**src/rtl/instr_pipe_stage_if.sv**
```systemverilog
// Bus for one instruction pipeline stage: control and data going in,
// registered valid/instruction/PC coming out.
interface instr_pipe_stage_if #(
    parameter int INSTR_W = 11,
    parameter int PC_W    = 6
);
    logic               en;
    logic               flush;
    logic               valid_in;
    logic [INSTR_W-1:0] instr_in;
    logic [PC_W-1:0]    counter_in;
    logic               valid_out;
    logic [INSTR_W-1:0] instr_out;
    logic [PC_W-1:0]    counter_out;

    modport master (
        output en, flush, valid_in, instr_in, counter_in,
        input  valid_out, instr_out, counter_out
    );

    modport slave (
        input  en, flush, valid_in, instr_in, counter_in,
        output valid_out, instr_out, counter_out
    );
endinterface

```
**src/rtl/instr_pipe_stage.sv**
```systemverilog
// Single registered instruction pipeline stage with stall and flush.
// Priority on each edge: reset, flush, stall, load.
module instr_pipe_stage #(
    parameter int                 INSTR_W  = 11,
    parameter int                 PC_W     = 6,
    parameter logic [INSTR_W-1:0] NOP_WORD = '0
) (
    input logic                 clk,
    input logic                 reset_n,
    instr_pipe_stage_if.slave   bus
);
    logic               valid_q;
    logic [INSTR_W-1:0] instr_q;
    logic [PC_W-1:0]    counter_q;

    // Data is captured whether or not valid_in is set; valid only tags it.
    always_ff @(posedge clk) begin
        if (!reset_n) begin
            valid_q   <= 1'b0;
            instr_q   <= NOP_WORD;
            counter_q <= '0;
        end else if (bus.flush) begin
            valid_q   <= 1'b0;
            instr_q   <= NOP_WORD;
            counter_q <= '0;
        end else if (bus.en) begin
            valid_q   <= bus.valid_in;
            instr_q   <= bus.instr_in;
            counter_q <= bus.counter_in;
        end
    end

    assign bus.valid_out   = valid_q;
    assign bus.instr_out   = instr_q;
    assign bus.counter_out = counter_q;
endmodule

```
**src/flat_wrapper.sv**
```systemverilog
// flat-port wrapper written by rule: the top's interface ports become plain ports
module instr_pipe_stage_flat 
#(
    parameter int                 INSTR_W  = 11,
    parameter int                 PC_W     = 6,
    parameter logic [INSTR_W-1:0] NOP_WORD = '0
)
  (clk, reset_n, bus_en, bus_flush, bus_valid_in, bus_instr_in, bus_counter_in, bus_valid_out, bus_instr_out, bus_counter_out);
  instr_pipe_stage_if #(.INSTR_W(INSTR_W), .PC_W(PC_W)) bus_i ();
  input logic clk;
  input logic reset_n;
  input wire logic [$bits(bus_i.en)-1:0] bus_en;
  input wire logic [$bits(bus_i.flush)-1:0] bus_flush;
  input wire logic [$bits(bus_i.valid_in)-1:0] bus_valid_in;
  input wire logic [$bits(bus_i.instr_in)-1:0] bus_instr_in;
  input wire logic [$bits(bus_i.counter_in)-1:0] bus_counter_in;
  output wire logic [$bits(bus_i.valid_out)-1:0] bus_valid_out;
  output wire logic [$bits(bus_i.instr_out)-1:0] bus_instr_out;
  output wire logic [$bits(bus_i.counter_out)-1:0] bus_counter_out;
  assign bus_i.en = bus_en;
  assign bus_i.flush = bus_flush;
  assign bus_i.valid_in = bus_valid_in;
  assign bus_i.instr_in = bus_instr_in;
  assign bus_i.counter_in = bus_counter_in;
  assign bus_valid_out = bus_i.valid_out;
  assign bus_instr_out = bus_i.instr_out;
  assign bus_counter_out = bus_i.counter_out;
  instr_pipe_stage #(.INSTR_W(INSTR_W), .PC_W(PC_W), .NOP_WORD(NOP_WORD)) u_core (.clk(clk), .reset_n(reset_n), .bus(bus_i));
endmodule
```
**config.mk**
```make
export PLATFORM = ihp-sg13g2
export DESIGN_NAME = instr_pipe_stage_flat
export DESIGN_NICKNAME = d
export VERILOG_FILES = /design/src/rtl/instr_pipe_stage_if.sv /design/src/rtl/instr_pipe_stage.sv /design/src/flat_wrapper.sv
export SDC_FILE = /design/constraint.sdc
export NUM_CORES = 1
export LEC_CHECK = 0
export BUFFER_PORTS_ARGS = -buffer_cell sg13g2_buf_2
export CORE_AREA = 20 20 83 86
export CTS_BUF_LIST = sg13g2_buf_2 sg13g2_buf_4 sg13g2_buf_8
export DETAILED_ROUTE_END_ITERATION = 10
export DIE_AREA = 0 0 103 106
export GPL_TIMING_DRIVEN = 0
export MAX_ROUTING_LAYER = Metal4
export PLACE_DENSITY_LB_ADDON = 0.25
export SYNTH_ARGS = -nofsm -noshare
export SYNTH_HDL_FRONTEND = slang
export SYNTH_SLANG_ARGS = --single-unit
```
**constraint.sdc**
```tcl
create_clock -name clk -period 0.8 [get_ports clk]
set_input_delay 0.04 -clock clk [delete_from_list [all_inputs] [get_ports clk]]
set_output_delay 0.04 -clock clk [all_outputs]
set_load 0.02 [all_outputs]
```
## Word-level counts from Yosys, hierarchy flattened

Index checks and enable logic that the tools add are counted.

- Reductions and logical operators: 1
- Bitwise gates (word level): 1

Operators by type and width:

| operator | number |
|---|---|
| $reduce_or 2->1 | 1 |
| $not 1->1 | 1 |

- Logic and storage cells: 5
- Output and inout port bits: 18
- Bits in registers: 18
- Input port bits: 22

## Longest topological paths before layout

Gate-level depths: netlist (run 1).

- Word-level depth: 2
- Gate-level depth with buffers: 4
- Depth with buffers taken out: 2

## Least setup slack after synthesis (run 1)

Ideal clock, no wire load.

- Path kind: register -> register
- Start: register, netlist name u_core.bus.counter_out[0]
- End: register u_core.counter_q[0] (netlist: u_core.bus.counter_out[0])
- Library setup time: 0.121 ns
- Arrival time: 0.364 ns
- Period minus slack after synthesis: 0.484 ns
- Path slack: 0.316 ns
- Buffers on the path: 0
- Cell stages (with the launch flop): 3
- Data required time: 0.679 ns
- Path through: dfrbpq_1 > nand2b_1 > a21oi_2

RTL lines:

| what | line | source |
|---|---|---|
| end signal: assignment | instr_pipe_stage.sv:29 | `counter_q <= bus.counter_in;` |
| end: declaration | instr_pipe_stage.sv:14 | `logic [PC_W-1:0] counter_q;` |

==> results.tsv, run 1 <==
metric	value	unit
finalSetupTns	0	ps
synth_top_area_share	54.1	%
vias	692	
fmax	1360	MHz
period_share	91.8	%
switching_power	0.292	mW
diodes	0	
dpl.hpwl	2660	um
cts-buffers-inserted	5	
taps	0	
routed_wl	3220	um
overflow	0	
clockBufferDepth	2	
grt_pass1_vias	783	
clkSinkCount	18	
grt_pass1_wl	4970	um
seq_area_frac_synth	54.1	%
core_area	3770	um^2
crit_buf_inv	4	
cp_data_required_time	880	ps
area_growth	38.0	%
post-route-min-period	735	ps
grt_max_degree	9	
design_area	2250	um^2
setup_viol	0	
critPathLaunch	bus_en	
path_clk_slew	60	ps
crit_path_end_kind	register	
cts_setup_buffers	0	
critical_path.cell_chain	buf_16 > buf_1 > buf_16 > buf_1 > nand2b_1 > a21oi_2	
grtUsageTotal	6.27	%
synth-seq-cells	18	
tightest_slew	268	ps
p_sw_share	16.4	%
powerDensity	795	nW/um^2
fin_worst_skew	0	ps
io_buffers	38	
drv_fanout	0	
r2r_start	u_core.bus.instr_out[5]$_SDFFE_PP0P_	
yosysTopAreaCell	dfrbpq_1	
cap_violations	0	
dr.pass1.iters	4	
power.leakage	111	nW
utilization	59.6	%
slew_viol_final	0	
grt_antenna_before_repair	0	
pwr-share-seq	69.9	%
layout.nets	173	
yosys-top-cells-area	dfrbpq_1 (54%), buf_16 (11%), nand2b_1 (11%)	
syn-instance-count	80	
pwr-share-clk	18.3	%
dpl_worst_slack	-205	ps
cp_max_fo	8	
place_congestion	0.657	
dr.first_iter.drc_count	23	
layout_commonest_cell	buf_2	
setup.worst_path.class	in2reg	
drcViolationCount	0	
combinationalPowerShare	11.7	%
r2r_slack	310	ps
arrival	810	ps
power	1.79	mW
synth.avg_cell_area	20.4	um^2
clock_latency	190	ps
final_cell_mix	buf_2 (44), nand2b_1 (19), nand2_1 (18), dfrbpq_1 (18), tiehi (18)	
hold_viol	0	
placed_area	2140	um^2
netlist_area	1630	um^2
ir_worst_vdd	10500	uV
drive_gt1_share	39.7	%
ys_warn_count	1	
die_w	103	um
status	complete, no violations	
synth_cell_type_count	9	
relSlewSlack	89.3	%
start_kind	primary input	
critPathMaxStageDelay	230	ps
avgViaCountPerCell	4.58	
fp.dieH	106	um
hold_class	in2reg	
cts_tree	built	
ant_nets	0	
cts_root_buf	buf_2	
final_cells	151	
rsz0062_at_grt	no	
start_util	43.2	%
min_from	bus_instr_in[2]	
slowest_stage	buf_1	
htree_levels	2	
rows	16	
routedWlPerCell	21.3	um
dieArea	10900	um^2
hold_slack	21.8	ps
place_inst	141	
crit_family	buffers and inverters	
fin_ws	65.3	ps
pin_count	40	
intPower	1.50	mW
-- worst min-delay path, stage by stage --
cell	delay [ps]
buf_2	60
nand2_1	40
a21oi_2	50
-- path summary, 6_finish.rpt --
path	to	cells past startpoint
max	u_core.bus.counter_out[0]$_SDFFE_PP0P_	6
min	u_core.bus.instr_out[2]$_SDFFE_PP0P_	3
max reg2reg	u_core.bus.instr_out[5]$_SDFFE_PP0P_	2
min reg2reg	u_core.bus.counter_out[3]$_SDFFE_PP0P_	2
-- metal layers --
metal	wire length (um)	track usage, %	vias to the layer above	share of wire [%]
Metal2	1860	11.7	296	58
Metal4	9	0	0	0.28
Metal1	-	-	392	-
Metal5	0	-	-	0
Metal3	1360	6.85	4	42
-- state kept, by name (all words and copies together) (netlist names) --
| signal | count |
|---|---|
| u_core.bus.instr_out | 11 |
| u_core.bus.counter_out | 6 |
| u_core.bus.valid_out | 1 |
-- cell families after synthesis --
kind of cell	Yosys count	synth area share (%)
AOI/OAI and AO/OA	18	13.4
buffers and inverters	6	13.5
DFF	18	54.1
other	1	0.445
and+or+nand+nor	37	18.6
-- synth_stat cells, drive strengths merged --
| cell | number |
|---|---|
| nand2 | 18 |
| a21oi | 18 |
| buf | 6 |
| nand2b | 19 |
| dfrbpq | 18 |
| tiehi | 1 |
-- layout make-up --
cell class / count / area [um^2]
fill: 209 / 1530
sequential: 18 / 882
multi-input combinational: 55 / 521
timing repair buffer: 47 / 439
buffer: 6 / 220
tie: 18 / 131
clock buffer: 5 / 45.4
clock inverter: 2 / 10.9
-- what timing repair did --
action                                  4_1_cts  5_1_grt
hold buffers                                  0        3
hold endpoints to repair                      0        3
resized for setup                             0        1
endpoints found under the setup margin        0        8
-- power by group through the flow --
stage / clock, mW / combinational, mW / sequential [mW]
2_1_floorplan: 0 / 0.113 / 1.28
3_3_place_gp: 0 / 0.191 / 1.27
3_5_place_dp: 0 / 0.202 / 1.27
4_1_cts: 0.342 / 0.202 / 1.25
5_1_grt: 0.385 / 0.228 / 1.25
6_report: 0.328 / 0.210 / 1.25
No activity file was read; power rests on OpenSTA's default activity.
==> inputs of run 2 (changes only) <==
- CORE_AREA: 20 20 83 86 -> 18 18 81 84
- DIE_AREA: 0 0 103 106 -> 0 0 99 102
- clock period: 0.8 -> 0.85 ns (I/O delays scaled with it)
==> run 2 against run 1 <==
Clock skew unchanged. Worst setup slack worse by 4.4 ps. Power down 5.5%. Via count down 1.7%. Sequential power down 6%. Die area down 7.5%. Cell count up 0.66%. Highest routed layer is now Metal3. Design area up 0.65%. Clock-buffer cell count unchanged. Critical endpoint is now u_core.bus.instr_out[9]$_SDFFE_PP0P_. Non-clock buffer count up 1. Global-route usage up 0.44 points. Sequential share of layout area down 0.25 points.
==> results.tsv, run 2 (synthesis gave the netlist of run 1 again) <==
metric	value	unit
intPower	1.41	mW
crit_family	buffers and inverters	
pwr-share-clk	18.5	%
drv_fanout	0	
io_buffers	38	
drcViolationCount	0	
clockBufferDepth	2	
vias	680	
arrival	860	ps
setup_viol	0	
rsz0062_at_grt	no	
clkSinkCount	18	
start_util	40.6	%
relSlewSlack	89.2	%
fill_cells	235	
path_clk_slew	60	ps
rr_worst_depth	2	
area_growth	38.9	%
wl_metal2	1880	um
die_w	99	um
hold_class	in2reg	
cp_data_required_time	920	ps
power.leakage	123	nW
cts.repair.resized	0	
whs_path_depth	3	
crit_path_end_kind	register	
period_share	92.8	%
fmax	1270	MHz
utilization	56.4	%
holdBufCountCts	0	
overflow	0	
grt_use_metal3	7.69	%
grtUsageTotal	6.71	%
cap_violations	0	
critical_path.cell_chain	buf_2 > nand2b_1 > buf_4 > buf_1 > buf_16 > buf_1 > a21oi_2	
dr.first_iter.drc_count	33	
avgViaCountPerCell	4.47	
combinationalPowerShare	11.9	%
largest_reg_flops	11	
grt_max_degree	9	
grt_pass1_vias	755	
metal2_usage	12.2	%
cp_max_fo	8	
post-route-min-period	789	ps
routed_wl	3270	um
crit_buf_inv	5	
routedWlPerCell	21.5	um
pin_count	40	
path_depth	7	
metal4_usage	0	%
wl_metal4	0	um
cts_setup_buffers	0	
grt_pass1_wl	4980	um
final_cells	152	
rows	17	
fp.dieH	102	um
fin_ws	60.9	ps
clock_latency	190	ps
cts-buffers-inserted	5	
diodes	0	
crit_top_cell	buf_1	
setup.worst_path.class	in2reg	
dieArea	10100	um^2
power	1.69	mW
layout_commonest_cell	buf_2	
ir_worst_vdd	3570	uV
dpl.hpwl	2620	um
slowest_stage	buf_1	
busiest_layer	Metal2	
tightest_slew	270	ps
pwr-share-seq	69.6	%
cts_tree	built	
powerDensity	747	nW/um^2
critPathMaxStageDelay	230	ps
ant_nets	0	
final_cell_mix	buf_2 (43), nand2b_1 (19), nand2_1 (18), dfrbpq_1 (18), tiehi (18)	
dr.pass1.iters	4	
core_area	4010	um^2
dpl_worst_slack	-147	ps
drive_gt1_share	38.8	%
r2r_slack	360	ps
place_congestion	0.583	
wl_metal3	1380	um
place_inst	141	
switching_power	0.281	mW
taps	0	
hold_viol	0	
cts_root_buf	buf_2	
htree_levels	2	
slew_viol_final	0	
status	complete, no violations	
start_kind	primary input	
grt_antenna_before_repair	0	
p_sw_share	16.6	%
layout.nets	174	
fin_worst_skew	0	ps
## run 2: worst paths after layout
check | start | endpoint
max | bus_flush | u_core.bus.instr_out[9]$_SDFFE_PP0P_
min reg2reg | u_core.bus.counter_out[5]$_SDFFE_PP0P_ | u_core.bus.counter_out[5]$_SDFFE_PP0P_
max reg2reg | u_core.bus.instr_out[9]$_SDFFE_PP0P_ | u_core.bus.instr_out[9]$_SDFFE_PP0P_
min | bus_instr_in[7] | u_core.bus.instr_out[7]$_SDFFE_PP0P_
## run 2: area by class of cell
class                   instances  area (um^2)  share of cell area [%]
repair buffers                 48          454                    20.0
flip-flops and latches         18          882                    39.0
multi-input cells              55          521                    23.0
tie cells                      18          131                    5.77
clock buffers                   5         45.4                    2.00
plain buffers                   6          220                    9.70
clock inverters                 2         10.9                   0.481
## run 2: layer usage
metal   vias to the layer above  share of wire, %
Metal1                      395                 -
Metal4                        0                 0
Metal2                      285                58
Metal3                        0                42
Metal5                        -                 0
## run 2: tightest hold or removal path, delay by kind of cell
| kind | cells | cell delay [ps] |
|---|---|---|
| compound gates | 1 | 50 |
| buf+inv | 1 | 60 |
| simple gates | 1 | 40 |
## run 2: through the flow
stage / area, um^2 / hold slack, ps / TNS, ps
detailed placement: 2140 / 223 / -1680
global placement: 2100 / 213 / 0
global route: 2260 / 2.06 / 0
floorplan: 1750 / 145 / 0
finish: 2260 / 21.2 / 0
CTS: 2200 / 12.7 / 0
## run 2: power by group through the flow
stage / logic (mW) / clock network, mW / registers (mW)
after floorplan: 0.106 / 0 / 1.21
after global placement: 0.180 / 0 / 1.19
after detailed placement: 0.190 / 0 / 1.20
after CTS: 0.191 / 0.325 / 1.18
after global routing: 0.219 / 0.369 / 1.17
final: 0.200 / 0.314 / 1.18
==> inputs of run 3 (changes only) <==
- PLACE_DENSITY_LB_ADDON: 0.25 -> 0.12
==> run 3 against run 2 <==
Worst setup slack lost 5.9 ps. Combinational power decreased by 2%. Design area shrank 1.4%. First-iteration DRC count increased by 36%. Register-to-register slack barely moved. Sequential share of layout area rose by 0.57 points. Critical endpoint is now u_core.bus.instr_out[6]$_SDFFE_PP0P_. Largest cell class unchanged.
==> results.tsv, run 3 (synthesis gave the netlist of run 1 again) <==
metric	value	unit
status	complete, no violations	
wl_metal3	1220	um
start_kind	primary input	
crit_path_end_kind	register	
overflow	0	
fp.dieH	102	um
tightest_slew	281	ps
powerDensity	757	nW/um^2
place_congestion	0.605	
setup_viol	0	
cts_root_buf	buf_2	
post-route-min-period	795	ps
rsz0062_at_grt	no	
layout_commonest_cell	buf_2	
grt_pass1_vias	744	
dieArea	10100	um^2
utilization	55.6	%
wl_metal4	16	um
relSlewSlack	88.8	%
layout.nets	172	
place_inst	141	
htree_levels	2	
drv_fanout	0	
grt_antenna_before_repair	0	
power.leakage	124	nW
core_area	4010	um^2
diodes	0	
grt_pass1_wl	4900	um
start_util	40.6	%
cap_violations	0	
final_cells	150	
cts-buffers-inserted	5	
period_share	93.5	%
slew_viol_final	0	
clkSinkCount	18	
path_clk_slew	60	ps
routed_wl	3190	um
wl_metal2	1950	um
vias	696	
routedWlPerCell	21.3	um
setup.worst_path.class	in2reg	
cts_tree	built	
final_cell_mix	buf_2 (43), nand2b_1 (19), nand2_1 (18), dfrbpq_1 (18), tiehi (18)	
cp_max_fo	8	
ir_worst_vdd	11100	uV
cp_data_required_time	920	ps
grt_max_degree	9	
drcViolationCount	0	
largest_reg_flops	11	
power	1.69	mW
area_growth	36.9	%
hold_class	in2reg	
cts.repair.resized	0	
arrival	870	ps
grtUsageTotal	6.49	%
fmax	1260	MHz
ant_nets	0	
hold_slack	20.7	ps
clockBufferDepth	2	
dr.first_iter.drc_count	45	
avgViaCountPerCell	4.64	
dr.pass1.iters	4	
hold_viol	0	
rows	17	
io_buffers	38	
clock_latency	190	ps
pin_count	40	
die_w	99	um
drive_gt1_share	39.3	%
dpl.hpwl	2620	um
fin_worst_skew	0	ps
taps	0	
run 3: where the power goes:
| part | internal (mW) | total (mW) | switching [mW] |
|---|---|---|---|
| clock network | 0.124 | 0.316 | 0.192 |
| registers | 1.17 | 1.18 | 0.00723 |
| logic | 0.112 | 0.196 | 0.0843 |
| total | 1.40 | 1.69 | 0.283 |
run 3: final timing paths:
path | from | end | slack (ps) | depth (start not counted)
worst max-delay path | bus_flush | u_core.bus.instr_out[6]$_SDFFE_PP0P_ | 60 | 7
worst max register to register | u_core.bus.counter_out[2]$_SDFFE_PP0P_ | u_core.bus.counter_out[2]$_SDFFE_PP0P_ | 370 | 2
worst min-delay path | bus_instr_in[0] | u_core.bus.instr_out[0]$_SDFFE_PP0P_ | 20 | 3
worst min register to register | u_core.bus.instr_out[10]$_SDFFE_PP0P_ | u_core.bus.instr_out[10]$_SDFFE_PP0P_ | 310 | 2
run 3: layout make-up:
| type | instances | area, um^2 |
|---|---|---|
| buffer | 6 | 220 |
| clock inverter | 2 | 10.9 |
| tie | 18 | 131 |
| timing repair buffer | 46 | 421 |
| clock buffer | 5 | 45.4 |
| sequential | 18 | 882 |
| multi-input combinational | 55 | 521 |
| fill | 236 | 1780 |
run 3: timing repair:
action                                 in CTS  in global routing
hold buffers                                0                  2
endpoints found under the hold margin       0                  2
setup endpoints to repair                   0                  0
setup buffers                               0                  0
run 3: per-layer routing:
layer | share of wire (%) | global-route usage [%]
Metal4 | 0.50 | 0
Metal5 | 0 | -
Metal2 | 61 | 13.1
Metal3 | 38 | 6.43
run 3: per-stage QoR:
step           setup slack, ps  TNS, ps  area [um^2]
6_report                  55.0        0         2230
5_1_grt                   19.3        0         2230
4_1_cts                   58.6        0         2200
3_5_place_dp              -150    -1860         2140
3_3_place_gp               304        0         2100
2_1_floorplan              366        0         1750
run 3: worst max-delay path, cell delays in order:
cell and delay [ps]:
buf_2 50, nand2b_1 60, buf_4 90, buf_1 200
buf_16 130, buf_1 230, a21oi_2 60
